`config.mk`:
```
export PLATFORM = ihp-sg13g2
export DESIGN_NAME = prbs_lfsr_step
export DESIGN_NICKNAME = d
export VERILOG_FILES = /design/src/rtl/prbs_pkg.sv /design/src/rtl/prbs_lfsr_step.sv
export SDC_FILE = /design/constraint.sdc
export NUM_CORES = 1
export LEC_CHECK = 0
export ABC_AREA = 1
export BUFFER_PORTS_ARGS = -buffer_cell sg13g2_buf_4
export CAP_MARGIN = 5
export CORE_ASPECT_RATIO = 0.9
export CORE_MARGIN = 25
export CORE_UTILIZATION = 54
export DETAILED_ROUTE_END_ITERATION = 10
export GPL_TIMING_DRIVEN = 1
export PLACE_DENSITY = 0.91
export SLEW_MARGIN = 20
export SYNTH_ARGS = -nofsm -noshare
export SYNTH_HDL_FRONTEND = slang
export SYNTH_SLANG_ARGS = --single-unit
```
`constraint.sdc`:
```
create_clock -name vclk -period 3.5
set_clock_uncertainty 0.15 [all_clocks]
set_input_delay 0.175 -clock vclk [all_inputs]
set_output_delay 0.175 -clock vclk [all_outputs]
set_load 0.005 [all_outputs]
```
`src/rtl/prbs_pkg.sv`:
```
// Shared PRBS definitions: polynomial select encoding, tap/length
// constants, LFSR feedback/mask helpers and a popcount function.
package prbs_pkg;

  typedef enum logic [1:0] {
    PRBS7  = 2'd0,
    PRBS15 = 2'd1,
    PRBS23 = 2'd2,
    PRBS31 = 2'd3
  } poly_t;

  typedef enum logic {
    SEARCH = 1'b0,
    LOCKED = 1'b1
  } chk_state_t;

  localparam int LFSR_W = 31;

  // Polynomial x^LEN + x^TAP + 1
  localparam int P7_LEN  = 7;
  localparam int P7_TAP  = 6;
  localparam int P15_LEN = 15;
  localparam int P15_TAP = 14;
  localparam int P23_LEN = 23;
  localparam int P23_TAP = 18;
  localparam int P31_LEN = 31;
  localparam int P31_TAP = 28;

  // Feedback bit of the Fibonacci LFSR; this is also the next output bit.
  function automatic logic lfsr_fb(input logic [LFSR_W-1:0] s, input poly_t p);
    case (p)
      PRBS7:   return s[P7_LEN-1]  ^ s[P7_TAP-1];
      PRBS15:  return s[P15_LEN-1] ^ s[P15_TAP-1];
      PRBS23:  return s[P23_LEN-1] ^ s[P23_TAP-1];
      default: return s[P31_LEN-1] ^ s[P31_TAP-1];
    endcase
  endfunction

  // Ones in every LFSR bit above the active polynomial length.
  function automatic logic [LFSR_W-1:0] unused_mask(input poly_t p);
    case (p)
      PRBS7:   return ~((LFSR_W'(1) << P7_LEN)  - LFSR_W'(1));
      PRBS15:  return ~((LFSR_W'(1) << P15_LEN) - LFSR_W'(1));
      PRBS23:  return ~((LFSR_W'(1) << P23_LEN) - LFSR_W'(1));
      default: return '0;
    endcase
  endfunction

  // Number of set bits in a word of up to 64 bits.
  function automatic logic [6:0] popcount(input logic [63:0] v);
    logic [6:0] cnt;
    cnt = '0;
    for (int i = 0; i < 64; i++) begin
      cnt = cnt + 7'(v[i]);
    end
    return cnt;
  endfunction

endpackage

```
`src/rtl/prbs_lfsr_step.sv`:
```
// Combinational DATA_WIDTH-step advance of a 31-bit Fibonacci LFSR.
// pred[i] is the bit the LFSR produces at step i (bit 0 oldest). With
// use_din=1 the external bits are shifted in instead (self-synchronising).
import prbs_pkg::*;

module prbs_lfsr_step #(
  parameter int DATA_WIDTH = 16
) (
  input  logic [LFSR_W-1:0]     state_in,
  input  poly_t                 poly,
  input  logic [DATA_WIDTH-1:0] din,
  input  logic                  use_din,
  output logic [DATA_WIDTH-1:0] pred,
  output logic [LFSR_W-1:0]     state_out
);

  logic [LFSR_W-1:0] hold_mask;
  logic [LFSR_W-1:0] s;

  assign hold_mask = unused_mask(poly);

  // Unrolled shift chain; bits above the polynomial length stay at one.
  always_comb begin
    s    = state_in;
    pred = '0;
    for (int i = 0; i < DATA_WIDTH; i++) begin
      pred[i] = lfsr_fb(s, poly);
      s = {s[LFSR_W-2:0], (use_din ? din[i] : pred[i])} | hold_mask;
    end
    state_out = s;
  end

endmodule

```
`ihp-sg13g2_excerpts/config.mk`:
```
# Some lines of ihp-sg13g2/config.mk
# A value set with ?= is a default, which the design's own settings replace.
export DONT_USE_CELLS += \
sg13g2_lgcp_1 \
sg13g2_sighold \
sg13g2_slgcp_1 \
sg13g2_dfrbp_2
export IO_PLACER_V ?= Metal2
export IO_PLACER_H ?= Metal3
export CORE_MARGIN ?= 17.5
export PLACE_DENSITY ?= 0.65
export MIN_ROUTING_LAYER    ?= Metal2
export MAX_ROUTING_LAYER    ?= Metal5
```
`ihp-sg13g2_excerpts/tech.lef`:
```
# Some lines of ihp-sg13g2/lef/sg13g2_tech.lef
LAYER Metal2
  TYPE ROUTING ;
  DIRECTION VERTICAL ;
  PITCH 0.48 ;
  WIDTH 0.20 ;
END Metal2
LAYER Metal3
  TYPE ROUTING ;
  DIRECTION HORIZONTAL ;
  PITCH 0.42 ;
  WIDTH 0.20 ;
END Metal3
LAYER Metal4
  TYPE ROUTING ;
  DIRECTION VERTICAL ;
  PITCH 0.48 ;
  WIDTH 0.20 ;
END Metal4
LAYER Metal5
  TYPE ROUTING ;
  DIRECTION HORIZONTAL ;
  PITCH 0.42 ;
  WIDTH 0.20 ;
END Metal5
# Some lines of ihp-sg13g2/lef/sg13g2_stdcell.lef
SITE CoreSite
  CLASS CORE ;
  SIZE 0.48 BY 3.78 ;
END CoreSite
```
`ihp-sg13g2_excerpts/setRC.tcl`:
```
# Some lines of ihp-sg13g2/setRC.tcl
# kohm/um and pF/um, for estimates until the routed wires are extracted.
set_layer_rc -layer Metal2 -resistance 2.53519E-03 -capacitance 1.69121E-04
set_layer_rc -layer Metal3 -resistance 1.54329E-03 -capacitance 1.82832E-04
set_layer_rc -layer Metal4 -resistance 6.31424E-04 -capacitance 1.66454E-04
set_layer_rc -layer Metal5 -resistance 6.84051E-04 -capacitance 8.57431E-05
set_wire_rc -signal -resistance 2.07259E-03 -capacitance 1.73072E-04
set_wire_rc -clock -resistance 2.48603E-03 -capacitance 1.44812E-04
```
`ihp-sg13g2_excerpts/cells.lib`:
```
/* An excerpt, not the whole library; the values are those that the flow read. It holds, for a
   selection of cell families, the type with the most instances after synthesis (run 1). It also
   covers part of the worst setup path after layout (run 1). Some of that path's arcs have their
   delay table, with only the index points near the path's slews and loads. The other tables are
   samples, cut to their first index points. Other cells, attributes and tables are omitted. */
/* ihp-sg13g2/lib/sg13g2_stdcell_typ_1p20V_25C.lib */
library (sg13g2_stdcell_typ_1p20V_25C) {
  delay_model : table_lookup;
  capacitive_load_unit (1,pf);
  leakage_power_unit : "1pW";
  time_unit : "1ns";
  voltage_unit : "1V";
  nom_temperature : 25;
  nom_voltage : 1.2;
  operating_conditions (sg13g2_stdcell_typ_1p20V_25C) {
    process : 1;
    temperature : 25;
    voltage : 1.2;
  }
  power_lut_template (POWER_7x7ds1) {
    variable_1 : input_transition_time;
    variable_2 : total_output_net_capacitance;
  }
  lu_table_template (TIMING_DELAY_7x7ds1) {
    variable_1 : input_net_transition;
    variable_2 : total_output_net_capacitance;
  }
  cell (sg13g2_a21oi_1) {
    area : 9.072;
    cell_leakage_power : 114.477;
    pin (Y) {
      direction : "output";
      function : "!((A1*A2)+B1)";
      internal_power () {
        related_pin : "B1";
        rise_power (POWER_7x7ds1) {
          index_1 ("0.0186, 0.0966, 0.174");
          index_2 ("0.001, 0.0234");
          values ( \
            "0.00220478, 0.00264468", \
            "0.00214634, 0.00240001", \
            "0.00229774, 0.00232475" \
          );
        }
      }
    }
    pin (A1) {
      direction : "input";
      capacitance : 0.00301392;
    }
    pin (A2) {
      direction : "input";
      capacitance : 0.00304949;
    }
    pin (B1) {
      direction : "input";
      capacitance : 0.00287829;
    }
  }
  cell (sg13g2_buf_1) {
    area : 7.2576;
    pin (X) {
      direction : "output";
      function : "A";
      timing () {
        related_pin : "A";
        timing_sense : positive_unate;
        timing_type : combinational;
        cell_rise (TIMING_DELAY_7x7ds1) {
          index_1 ("0.0186, 0.0966");
          index_2 ("0.001, 0.0234, 0.039, 0.0648, 0.108");
          values ( \
            "0.0497009, 0.115315, 0.158891, 0.230819, 0.350969", \
            "0.0829743, 0.149228, 0.192875, 0.26469, 0.385024" \
          );
        }
      }
    }
    pin (A) {
      direction : "input";
      capacitance : 0.00226339;
    }
  }
  cell (sg13g2_buf_4) {
    area : 14.5152;
    pin (X) {
      direction : "output";
      function : "A";
      timing () {
        related_pin : "A";
        timing_sense : positive_unate;
        timing_type : combinational;
        cell_rise (TIMING_DELAY_7x7ds1) {
          index_1 ("0.0186, 0.0966");
          index_2 ("0.001, 0.0936");
          values ( \
            "0.0708627, 0.146472", \
            "0.112562, 0.189354" \
          );
        }
      }
    }
    pin (A) {
      direction : "input";
      capacitance : 0.00370215;
    }
  }
  cell (sg13g2_inv_1) {
    area : 5.4432;
    cell_leakage_power : 63.0032;
    pin (Y) {
      direction : "output";
      function : "!(A)";
    }
    pin (A) {
      direction : "input";
      capacitance : 0.00286745;
    }
  }
  cell (sg13g2_inv_2) {
    area : 7.2576;
    pin (Y) {
      direction : "output";
      function : "!(A)";
      timing () {
        related_pin : "A";
        timing_sense : negative_unate;
        timing_type : combinational;
        cell_rise (TIMING_DELAY_7x7ds1) {
          index_1 ("0.0966, 0.174, 0.3294");
          index_2 ("0.001, 0.0468");
          values ( \
            "0.0336635, 0.126716", \
            "0.0413265, 0.160105", \
            "0.0504743, 0.212087" \
          );
        }
      }
    }
    pin (A) {
      direction : "input";
      capacitance : 0.00567488;
    }
  }
  cell (sg13g2_nand2_1) {
    area : 7.2576;
    cell_leakage_power : 81.2456;
    pin (Y) {
      direction : "output";
      function : "!(A*B)";
      timing () {
        related_pin : "B";
        timing_sense : negative_unate;
        timing_type : combinational;
        cell_rise (TIMING_DELAY_7x7ds1) {
          index_1 ("0.0186, 0.0966, 0.174");
          index_2 ("0.001, 0.0234");
          values ( \
            "0.0264791, 0.090237", \
            "0.0522366, 0.133473", \
            "0.0659379, 0.1681" \
          );
        }
      }
      internal_power () {
        related_pin : "B";
        rise_power (POWER_7x7ds1) {
          index_1 ("0.0186, 0.0966, 0.174");
          index_2 ("0.001, 0.0234, 0.039");
          values ( \
            "0.00191815, 0.00206323, 0.00203896", \
            "0.00176814, 0.00192937, 0.00193448", \
            "0.00188254, 0.00186873, 0.00190522" \
          );
        }
      }
    }
    pin (A) {
      direction : "input";
      capacitance : 0.00288593;
    }
    pin (B) {
      direction : "input";
      capacitance : 0.00297812;
    }
  }
  cell (sg13g2_nand2_2) {
    area : 10.8864;
    pin (Y) {
      direction : "output";
      function : "!(A*B)";
      timing () {
        related_pin : "A";
        timing_sense : negative_unate;
        timing_type : combinational;
        cell_rise (TIMING_DELAY_7x7ds1) {
          index_1 ("0.0186, 0.0966, 0.174");
          index_2 ("0.001, 0.0468");
          values ( \
            "0.0204448, 0.0866931", \
            "0.0389719, 0.129352", \
            "0.0479238, 0.162963" \
          );
        }
      }
    }
    pin (A) {
      direction : "input";
      capacitance : 0.00559162;
    }
    pin (B) {
      direction : "input";
      capacitance : 0.00571313;
    }
  }
  cell (sg13g2_nor2_1) {
    area : 7.2576;
    cell_leakage_power : 82.9235;
    pin (Y) {
      direction : "output";
      function : "!(A+B)";
    }
    pin (A) {
      direction : "input";
      capacitance : 0.00304068;
    }
    pin (B) {
      direction : "input";
      capacitance : 0.00291906;
    }
  }
  cell (sg13g2_nor2_2) {
    area : 10.8864;
    pin (Y) {
      direction : "output";
      function : "!(A+B)";
      timing () {
        related_pin : "B";
        timing_sense : negative_unate;
        timing_type : combinational;
        cell_fall (TIMING_DELAY_7x7ds1) {
          index_1 ("0.0186, 0.0966");
          index_2 ("0.001, 0.0234");
          values ( \
            "0.0197571, 0.0476104", \
            "0.0386333, 0.0870498" \
          );
        }
      }
    }
    pin (A) {
      direction : "input";
      capacitance : 0.00580332;
    }
    pin (B) {
      direction : "input";
      capacitance : 0.00560432;
    }
  }
  cell (sg13g2_o21ai_1) {
    area : 9.072;
    cell_leakage_power : 126.64;
    pin (Y) {
      direction : "output";
      function : "!((A1+A2)*B1)";
    }
    pin (A1) {
      direction : "input";
      capacitance : 0.00337155;
    }
    pin (A2) {
      direction : "input";
      capacitance : 0.0033406;
    }
    pin (B1) {
      direction : "input";
      capacitance : 0.00320963;
    }
  }
}
```
Use of the excerpt's cells after synthesis (run 1)
Cells by type: nand2_1 (number 104, total area 754.8 um^2); inv_1 (number 29, total area 157.9 um^2); a21oi_1 (number 24, total area 217.7 um^2); nand2_2 (number 23, total area 250.4 um^2); nor2_1 (number 22, total area 159.7 um^2); o21ai_1 (number 19, total area 172.4 um^2); nor2_2 (number 4, total area 43.5 um^2); inv_2 (number 3, total area 21.8 um^2); buf_4 (number 2, total area 29.0 um^2); buf_1 (number 2, total area 14.5 um^2); types not in the excerpt (18) (number 71, total area 809.2 um^2); total (number 303, total area 2630.9 um^2).

Slew, load and delay along the final worst setup path (run 1)
With extracted wires. A load is pins plus wire; the timer also models wire resistance, so a delay can differ from the table's value at that load.

Path type: input to output. Input arrival: 0.1750 ns.

Arcs: buf_4 (arc A to X, edges rise to rise, input wire delay 0.0001 ns, input slew 0.0001 ns, fanout 8, load 0.0307 pF, cell delay 0.0849 ns, output arrival 0.2600 ns); buf_1 (arc A to X, edges rise to rise, input wire delay 0.0003 ns, input slew 0.0451 ns, fanout 6, load 0.0366 pF, cell delay 0.1636 ns, output arrival 0.4238 ns); nand2_2 (arc A to Y, edges rise to fall, input wire delay 0.0003 ns, input slew 0.1545 ns, fanout 6, load 0.0356 pF, cell delay 0.1618 ns, output arrival 0.5860 ns); inv_2 (arc A to Y, edges fall to rise, input wire delay 0.0009 ns, input slew 0.1391 ns, fanout 2, load 0.0056 pF, cell delay 0.0487 ns, output arrival 0.6356 ns); buf_1 (arc A to X, edges rise to rise, input wire delay 0.0000 ns, input slew 0.0389 ns, fanout 8, load 0.0392 pF, cell delay 0.1680 ns, output arrival 0.8036 ns); nand3_1 (arc B to Y, edges rise to fall, input wire delay 0.0002 ns, input slew 0.1647 ns, fanout 1, load 0.0038 pF, cell delay 0.1140 ns, output arrival 0.9179 ns); nand2_1 (arc A to Y, edges fall to rise, input wire delay 0.0000 ns, input slew 0.0722 ns, fanout 1, load 0.0062 pF, cell delay 0.0554 ns, output arrival 0.9734 ns); nor2_2 (arc B to Y, edges rise to fall, input wire delay 0.0000 ns, input slew 0.0439 ns, fanout 3, load 0.0213 pF, cell delay 0.0567 ns, output arrival 1.0301 ns); nand2_2 (arc A to Y, edges fall to rise, input wire delay 0.0005 ns, input slew 0.0512 ns, fanout 1, load 0.0063 pF, cell delay 0.0370 ns, output arrival 1.0677 ns); nand2b_2 (arc B to Y, edges rise to fall, input wire delay 0.0001 ns, input slew 0.0464 ns, fanout 3, load 0.0213 pF, cell delay 0.0830 ns, output arrival 1.1507 ns); nand2_1 (arc B to Y, edges fall to rise, input wire delay 0.0004 ns, input slew 0.0770 ns, fanout 2, load 0.0069 pF, cell delay 0.0659 ns, output arrival 1.2169 ns); nand3_1 (arc A to Y, edges rise to fall, input wire delay 0.0000 ns, input slew 0.0502 ns, fanout 2, load 0.0104 pF, cell delay 0.1133 ns, output arrival 1.3302 ns); nand3_1 (arc A to Y, edges fall to rise, input wire delay 0.0001 ns, input slew 0.1150 ns, fanout 1, load 0.0080 pF, cell delay 0.0799 ns, output arrival 1.4102 ns); nand2_2 (arc A to Y, edges rise to fall, input wire delay 0.0001 ns, input slew 0.0720 ns, fanout 3, load 0.0219 pF, cell delay 0.0942 ns, output arrival 1.5045 ns); nand2_1 (arc A to Y, edges fall to rise, input wire delay 0.0003 ns, input slew 0.0819 ns, fanout 1, load 0.0046 pF, cell delay 0.0528 ns, output arrival 1.5577 ns); nand3_1 (arc B to Y, edges rise to fall, input wire delay 0.0000 ns, input slew 0.0434 ns, fanout 1, load 0.0066 pF, cell delay 0.0960 ns, output arrival 1.6537 ns); nand2_2 (arc A to Y, edges fall to rise, input wire delay 0.0000 ns, input slew 0.0873 ns, fanout 2, load 0.0167 pF, cell delay 0.0666 ns, output arrival 1.7203 ns); nand2_2 (arc A to Y, edges rise to fall, input wire delay 0.0003 ns, input slew 0.0612 ns, fanout 1, load 0.0069 pF, cell delay 0.0535 ns, output arrival 1.7742 ns); nand2_2 (arc A to Y, edges fall to rise, input wire delay 0.0001 ns, input slew 0.0538 ns, fanout 1, load 0.0044 pF, cell delay 0.0346 ns, output arrival 1.8088 ns); buf_4 (arc A to X, edges rise to rise, input wire delay 0.0000 ns, input slew 0.0313 ns, fanout 1, load 0.0106 pF, cell delay 0.0855 ns, output arrival 1.8943 ns).

Data arrival time: 1.8945 ns. Data required time: 3.1750 ns. Slack: 1.2805 ns.

==> run summary, run 1 <==
Post-route ant nets: 0
Crit end category: output pin
P_seq: 0 uW
Main combinational cell family by area after synthesis: simple AND/OR/NAND/NOR gates
Final Max Tran Viols: 0
Final nets: 457
Post-synthesis xor/xnor area fraction: 0.0552
Simple-gate area share of the yosys netlist: 0.630
Top pwr grp: combinational logic
Clock buf count: 0
Final setup viols: 0
Metal4 WL: 439 microns
Core Footprint: 4690 sq um
CP required: 3.17 ns
Full die area: 14,400 sq um
Net Switching: 116 uW
Via/cell ratio: 5.74
WL per Instance: 24.8 microns
PortBufs: 97
Status: completed
Compound-Gate Fraction of Synth Area: 0.197
DR iter-0 viols: 202
Min Tclk post-route: 2.22 ns
Hold Crit Class: input port to output pin
Mapped Cells: 303
MaxCap Viol Count: 0
Int Pwr: 115 uW
Normalized max-slew margin: 0.907
Worst-Margin Slew: 0.232 ns
Critical Path AT: 1.89 ns
Setup tns final: 0 ns
Placed insts: 405
Worst Setup Start Kind: input port
Critical Path Start: poly[1]
Switching share of power: 0.503
Seq. cell area: 0 sq um
Cell variety after synth: 28
Initial antenna violation count: 0
Fill count: 205
Crit path to: state_out[2]
Largest net degree at the start of global routing: 9
Layout Cells excl Fill: 405
Die width: 124 microns
FF+latch count: 0
Wire length on Metal3: 4380 microns
# IOs: 97
Mux cell area share after synthesis: 0.0138
Synth Cell Area: 2630 sq um
Worst-path maximum fanout: 8
Pre-Repair DR Iteration Count: 4
Sequential group share of total power: 0
Number of global-route vias before repair: 2,277
Period utilization: 0.634
Sequential area share after synthesis: 0
Placer Congestion: 0.527
Hpwl dp: 9050 microns
Ys Warns: 0
Area delta synth->final: 53.6%
Post-CTS Setup Bufs: 0
Initial Utilization: 0.561
Crit path kind: input port to output pin
Fin. Hold Viols: 0
Maximum clock rate: 451 MHz
Avg Inst Size Synth: 8.68 sq um
Power per cell area: 57.3 nW/um^2
Via Count: 2,326
GRT Residual Overflow: 0
Most frequent cells in the layout: nand2_1 (104), buf_4 (97), inv_1 (29)
Most common cell after layout, fill and taps aside: nand2_1
First-pass GRT wire length: 15,400 microns
Logic pwr share: 1.000
DRC: 0
Ant. Diodes: 0
Comb power: 231 uW
Row count: 17
Syn_nets: 353
Leak: 0.0764 uW
RSZ-0062 raised after global routing: false
Tap cells: 0
Max IR drop VDD: 0.758 mV
Die height: 116 microns
Fin Hold WS: 0.399 ns
Gr usage total: 0.0915
Metal2 wire length: 5220 microns
Max-fanout violation count: 0
Hold Crit Start: poly[1]
WL final: 10,000 microns
Share of layout cells above drive strength 1: 0.326
Resized cells post-CTS: 0
Hold buffers post-CTS: 0
[per-layer routing]
metal	up-vias	global-route usage	share of wire
Metal5	-	0	0
Metal3	93	0.143	0.44
Metal2	1047	0.230	0.52
Metal4	0	0.00316	0.044
Metal1	1186	-	-
[cells in the mapped netlist (all sizes together), types with 3 or more instances]
cell type  instances  area [sq um]
nand2            127          1010
inv               33           191
a21oi             26           247
nor2              26           203
nand3             25           227
o21ai             19           172
nand2b             8          78.0
xor2               8           116
buf                7          85.3
a221oi             5          72.6
nand4              4          43.5
and3               3          38.1
nor3               3          34.5
[critical path, cell delays in order]
cell	delay, ns
buf_4	0.08
buf_1	0.16
nand2_2	0.16
inv_2	0.05
buf_1	0.17
nand3_1	0.11
nand2_1	0.06
nor2_2	0.06
nand2_2	0.04
nand2b_2	0.08
nand2_1	0.07
nand3_1	0.11
nand3_1	0.08
nand2_2	0.09
nand2_1	0.05
nand3_1	0.10
nand2_2	0.07
nand2_2	0.05
nand2_2	0.03
buf_4	0.09
[metrics by stage]
| stage | setup WS (ns) | instance area, sq um | power, uW | utilization |
|---|---|---|---|---|
| finish | 1.28 | 4040 | 231 | 0.862 |
| detailed placement | 1.32 | 4040 | 229 | 0.862 |
| global placement | 1.36 | 4040 | 224 | 0.862 |
| CTS | 1.32 | 4040 | 230 | 0.862 |
| floorplan | 2.03 | 2630 | 102 | - |
| global route | 1.13 | 4040 | 251 | 0.862 |
[power groups by stage]
stage	clock network [uW]	logic, uW	registers [uW]
5_1_grt	0	251	0
3_3_place_gp	0	224	0
4_1_cts	0	230	0
3_5_place_dp	0	229	0
2_1_floorplan	0	102	0
[worst min-delay path by stage]
| stage | end | slack (ns) | cells after the start |
|---|---|---|---|
| 2_1_floorplan | state_out[17] | 0.26 | 1 |
| 3_3_place_gp | state_out[17] | 0.40 | 3 |
| 3_5_place_dp | state_out[20] | 0.40 | 3 |
| 4_1_cts | state_out[20] | 0.40 | 3 |
| 5_1_grt | state_out[16] | 0.41 | 3 |
| 6_report | state_out[16] | 0.40 | 3 |
[cell families after synthesis]
kind of cell / count (synthesis)
AND/OR/NAND/NOR: 199
buffers and inverters: 40
XOR/XNOR: 10
multiplexers: 2
AO/OA/AOI/OAI: 52
[final cells by class]
type | instances | area, sq um | area share
multi-input combinational | 263 | 2360 | 0.583
timing repair buffer | 109 | 1500 | 0.370
inverter | 33 | 191 | 0.0471
Note: power is estimated with default switching activity, not from simulation.
==> inputs of run 2 (changes only) <==
--- a/config.mk
+++ b/config.mk
@@ -10,10 +10,10 @@
 export CAP_MARGIN = 5
 export CORE_ASPECT_RATIO = 0.9
 export CORE_MARGIN = 25
-export CORE_UTILIZATION = 54
+export CORE_UTILIZATION = 50
 export DETAILED_ROUTE_END_ITERATION = 10
 export GPL_TIMING_DRIVEN = 1
-export PLACE_DENSITY = 0.91
+export PLACE_DENSITY = 0.85
 export SLEW_MARGIN = 20
 export SYNTH_ARGS = -nofsm -noshare
 export SYNTH_HDL_FRONTEND = slang
==> constraint.sdc (replaced) <==
create_clock -name vclk -period 2.3
set_clock_uncertainty 0.15 [all_clocks]
set_input_delay 0.115 -clock vclk [all_inputs]
set_output_delay 0.115 -clock vclk [all_outputs]
set_load 0.005 [all_outputs]
==> run 2 against run 1 <==
Net effect:
- cell count did not move
- combinational power rose by 52%
- global-route usage fell by 0.26 points
- die area rose by 4.6%
- count of clock-buffer cells in the layout did not move
- non-clock buffer count did not move
- via count fell by 0.56%
==> run summary, run 2 (synthesis gave the netlist of run 1 again) <==
WL per Instance: 24.4 microns
Share of layout cells above drive strength 1: 0.326
DR iter-0 viols: 278
Seq. cell area: 0 sq um
Switching share of power: 0.501
Fin Hold WS: 0.297 ns
Design Area, Final: 4040 sq um
Setup tns final: 0 ns
Final nets: 457
Via Count: 2,313
WL final: 9900 microns
Crit-path slowest cell: buf_1
Crit-path cells: buf_4 > nor2_2 > buf_1 > nand3_1 > nand2_1 > nor2_1 > nand2_1 > nand2_1 > nand2_1 > nand3_1 > nand2_2 > nand2_1 > nand2_1 > nand2_1 > nand3_1 > nand2_2 > nand2_2 > nand2_2 > buf_4
Worst Setup Start Kind: input port
Multi-input gate area in the final layout: 2360 sq um
Layout Cells excl Fill: 405
Initial Utilization: 0.540
Post-CTS Setup Bufs: 0
Most common cell after layout, fill and taps aside: nand2_1
Core Footprint: 4870 sq um
Max-fanout violation count: 0
Worst-Margin Slew: 0.245 ns
Gr usage total: 0.0890
Row count: 17
Min Tclk post-route: 1.87 ns
Die height: 119 microns
WHS Endpoint: state_out[0]
Area delta synth->final: 53.6%
Logic pwr share: 1.000
Net Switching: 176 uW
Period utilization: 0.814
Tap cells: 0
Maximum clock rate: 534 MHz
FF+latch count: 0
Power per cell area: 86.8 nW/um^2
Number of global-route vias before repair: 2,223
MaxCap Viol Count: 0
WP buf/inv: 3
Clock buf count: 0
Initial antenna violation count: 0
Hold Crit Class: input port to output pin
Normalized max-slew margin: 0.902
Post-route ant nets: 0
# IOs: 97
GRT Residual Overflow: 0
CP required: 2.04 ns
Largest net degree at the start of global routing: 9
Status: completed
PortBufs: 97
Most used cell, CP: nand2_1
Pre-Repair DR Iteration Count: 4
CP delay by family, top: simple AND/OR/NAND/NOR gates
First-pass GRT wire length: 15,300 microns
Crit path kind: input port to output pin
Critical Path AT: 1.61 ns
Sequential group share of total power: 0
Top pwr grp: combinational logic
Via/cell ratio: 5.71
Die width: 126 microns
WHS Path Cells: 4
Int Pwr: 175 uW
DP Area: 4040 sq um
Fill count: 228
Placed insts: 405
Full die area: 15,000 sq um
RSZ-0062 raised after global routing: false
P_seq: 0 uW
Hold buffers post-CTS: 0
Fin. Hold Viols: 0
Leak: 0.0855 uW
Max incr delay on CP: 0.19 ns
Placer Congestion: 0.572
Resized cells post-CTS: 0
Final setup viols: 0
Comb power: 351 uW
Util after Layout: 0.829
Worst-path maximum fanout: 8
Hpwl dp: 9010 microns
Ant. Diodes: 0
Final Max Tran Viols: 0
Crit end category: output pin
Hold Crit Start: din[15]
Most frequent cells in the layout: nand2_1 (104), buf_4 (97), inv_1 (29)
Max IR drop VDD: 1.66 mV
DRC: 0
## run 2: worst max-delay path by stage
stage            start           end  slack [ns]  cells past startpoint
2_1_floorplan  poly[1]  state_out[1]        0.95                     16
3_3_place_gp   poly[1]  state_out[0]        0.51                     19
3_5_place_dp   poly[1]  state_out[0]        0.45                     19
4_1_cts        poly[1]  state_out[0]        0.44                     19
5_1_grt        poly[1]  state_out[0]        0.22                     19
6_report       poly[1]  state_out[0]        0.43                     19
## run 2: area by class of cell
cell class	instances	share of cell area
Inverter	33	0.0471
Timing Repair Buffer	109	0.370
Multi-Input combinational cell	263	0.583
## run 2: tightest hold or removal path, stage by stage
cell     delay, ns
buf_4         0.06
nand2_1       0.04
nand2_2       0.05
buf_4         0.07
## run 2: metal layers
| layer | wire length, microns | part of all wire | vias to the layer above | global-route usage |
|---|---|---|---|---|
| Metal2 | 4870 | 0.49 | 1020 | 0.223 |
| Metal3 | 4500 | 0.45 | 105 | 0.141 |
| Metal5 | 32 | 0.0032 | - | 0 |
| Metal4 | 498 | 0.050 | 2 | 0.000618 |
| Metal1 | - | - | 1186 | - |
## run 2: through the flow
stage | setup WS, ns | total power (uW)
6_report | 0.428 | 351
3_3_place_gp | 0.509 | 343
3_5_place_dp | 0.448 | 349
5_1_grt | 0.216 | 383
4_1_cts | 0.445 | 350
2_1_floorplan | 0.951 | 154
## run 2: power by group through the flow
stage	Combinational (uW)	Sequential, uW	Clock, uW
detailed placement	349	0	0
global placement	343	0	0
CTS	350	0	0
floorplan	154	0	0
global route	383	0	0
==> inputs of run 3 (changes only) <==
--- a/config.mk
+++ b/config.mk
@@ -5,7 +5,7 @@
 export SDC_FILE = /design/constraint.sdc
 export NUM_CORES = 1
 export LEC_CHECK = 0
-export ABC_AREA = 1
+export ABC_AREA = 0
 export BUFFER_PORTS_ARGS = -buffer_cell sg13g2_buf_4
 export CAP_MARGIN = 5
 export CORE_ASPECT_RATIO = 0.9
==> constraint.sdc (replaced) <==
create_clock -name vclk -period 1.8
set_clock_uncertainty 0.15 [all_clocks]
set_input_delay 0.09 -clock vclk [all_inputs]
set_output_delay 0.09 -clock vclk [all_outputs]
set_load 0.005 [all_outputs]
==> run 3 against run 2 <==
Net effect:
- sequential share of layout area unchanged
- global-route usage decreased by 0.89 points
- via count down 21%
- critical endpoint is now pred[6]
- routed wire length shrank 7.5%
==> run summary, run 3 <==
Pre-Repair DR Iteration Count: 4
Comb power: 538 uW
WL per Instance: 29.6 microns
Die height: 119 microns
Maximum clock rate: 609 MHz
Leading area contributor after synthesis: xor2_1
Tap cells: 0
Clock buf count: 0
Number of global-route vias before repair: 1,904
Full die area: 15,000 sq um
Metal4 WL: 181 microns
Metal3 Use GR: 0.137
First-pass GRT wire length: 13,600 microns
Ys Warns: 0
Crit end category: output pin
Status: completed
Fin Hold WS: 0.249 ns
Critical Path AT: 1.40 ns
Period utilization: 0.913
Initial antenna violation count: 0
Top cells by area, synth: xor2_1 (26%), mux4_1 (12%), xnor2_1 (8.8%)
Hold buffers post-CTS: 0
Critical Path Start: state_in[6]
Mapped Cells: 206
Crit path to: pred[6]
Die width: 126 microns
Power per cell area: 135 nW/um^2
DR iter-0 viols: 119
Avg Inst Size Synth: 12.8 sq um
MaxCap Viol Count: 0
Crit path kind: input port to output pin
Dominant cell by count in the synthesized netlist: xor2_1
Worst-path maximum fanout: 5
P_seq: 0 uW
Hold Crit Class: input port to output pin
Min Tclk post-route: 1.64 ns
Post-route ant nets: 0
Row count: 17
Via/cell ratio: 5.89
Post-CTS Setup Bufs: 0
Via Count: 1,820
Wire length on Metal3: 4520 microns
Share of layout cells above drive strength 1: 0.333
Seq. cell area: 0 sq um
Most frequent cells after synthesis: xor2_1 (47), o21ai_1 (16), xnor2_1 (16)
Most common cell after layout, fill and taps aside: buf_4
Top pwr grp: combinational logic
Global Route Metal2 Usage: 0.189
Placer Congestion: 0.565
Synth Cell Area: 2630 sq um
Metal2 wire length: 4440 microns
Hpwl dp: 8240 microns
GRT Residual Overflow: 0
GR Util Metal4: 0
DRC: 0
Normalized max-slew margin: 0.892
Worst Setup Start Kind: input port
Ant. Diodes: 0
Switching share of power: 0.430
# IOs: 97
Core Footprint: 4870 sq um
Leak: 0.0923 uW
Int Pwr: 306 uW
Final setup viols: 0
GR peak layer: Metal2
RSZ-0062 raised after global routing: false
Net Switching: 231 uW
Most frequent cells in the layout: buf_4 (97), xor2_1 (47), buf_1 (17)
CP required: 1.56 ns
Worst-Margin Slew: 0.272 ns
Multi-input gate area in the final layout: 2390 sq um
Sequential group share of total power: 0
Final nets: 361
Setup tns final: 0 ns
Yosys top cell area share: 0.260
Sequential area share after synthesis: 0
Fin. Hold Viols: 0
PortBufs: 97
Initial Utilization: 0.539
Gr usage total: 0.0801
Area delta synth->final: 51.8%
Syn_nets: 256
Max IR drop VDD: 1.01 mV
Largest net degree at the start of global routing: 9
Max-fanout violation count: 0
Resized cells post-CTS: 0
Logic pwr share: 1.000
WL final: 9160 microns
Final Max Tran Viols: 0
Cell variety after synth: 28
Fill count: 215
FF+latch count: 0
run 3: cell types whose count changed after synthesis, moves of 23 or more:
| cell | before | now |
|---|---|---|
| nand2_2 | 23 | 0 |
| nand2_1 | 104 | 15 |
| xor2_1 | 8 | 47 |
| inv_1 | 29 | 5 |
| nand3_1 | 25 | 2 |
run 3: logic make-up after synthesis:
group | count (synthesis) | share of synthesized area
AND/OR/NAND/NOR | 68 | 0.224
XOR/XNOR | 63 | 0.348
AO/OA/AOI/OAI | 38 | 0.146
multiplexers | 19 | 0.193
buffers and inverters | 18 | 0.0891
run 3: how the worst min path moves through the flow:
stage	startpoint	end	slack (ns)	depth (start not counted)
after CTS	din[14]	state_out[1]	0.25	4
final	din[14]	state_out[1]	0.25	4
after global placement	din[14]	state_out[1]	0.25	4
after global routing	din[14]	state_out[1]	0.27	4
after detailed placement	din[14]	state_out[1]	0.25	4
after floorplan	state_in[0]	state_out[16]	0.09	1
run 3: per-stage QoR:
stage	util	total power (uW)	worst slack, ns	cells	area, sq um
after detailed placement	0.818	537	0.169	309	3990
after floorplan	-	272	0.498	206	2630
after global routing	0.818	579	0.0657	309	3990
after global placement	0.818	531	0.231	309	3990
after CTS	0.818	539	0.164	309	3990
final	0.818	538	0.157	309	3990
run 3: metal layers:
metal	up-vias	share of wire
Metal4	2	0.020
Metal5	-	0.0023
Metal1	916	-
Metal3	42	0.49
Metal2	860	0.48
run 3: layout make-up:
class | count | share of cell area
inverter | 7 | 0.0159
timing repair buffer | 114 | 0.384
multi-input combinational | 188 | 0.600
run 3: power by group through the flow:
stage	clock network, uW	registers, uW	logic (uW)
2_1_floorplan	0	0	272
3_5_place_dp	0	0	537
3_3_place_gp	0	0	531
5_1_grt	0	0	579
4_1_cts	0	0	539
run 3: worst max-delay path, stage by stage:
cell	delay [ns]
buf_4	0.09
xor2_1	0.26
mux4_1	0.30
mux2_1	0.16
xor2_1	0.16
a21oi_1	0.09
o21ai_1	0.13
buf_4	0.13
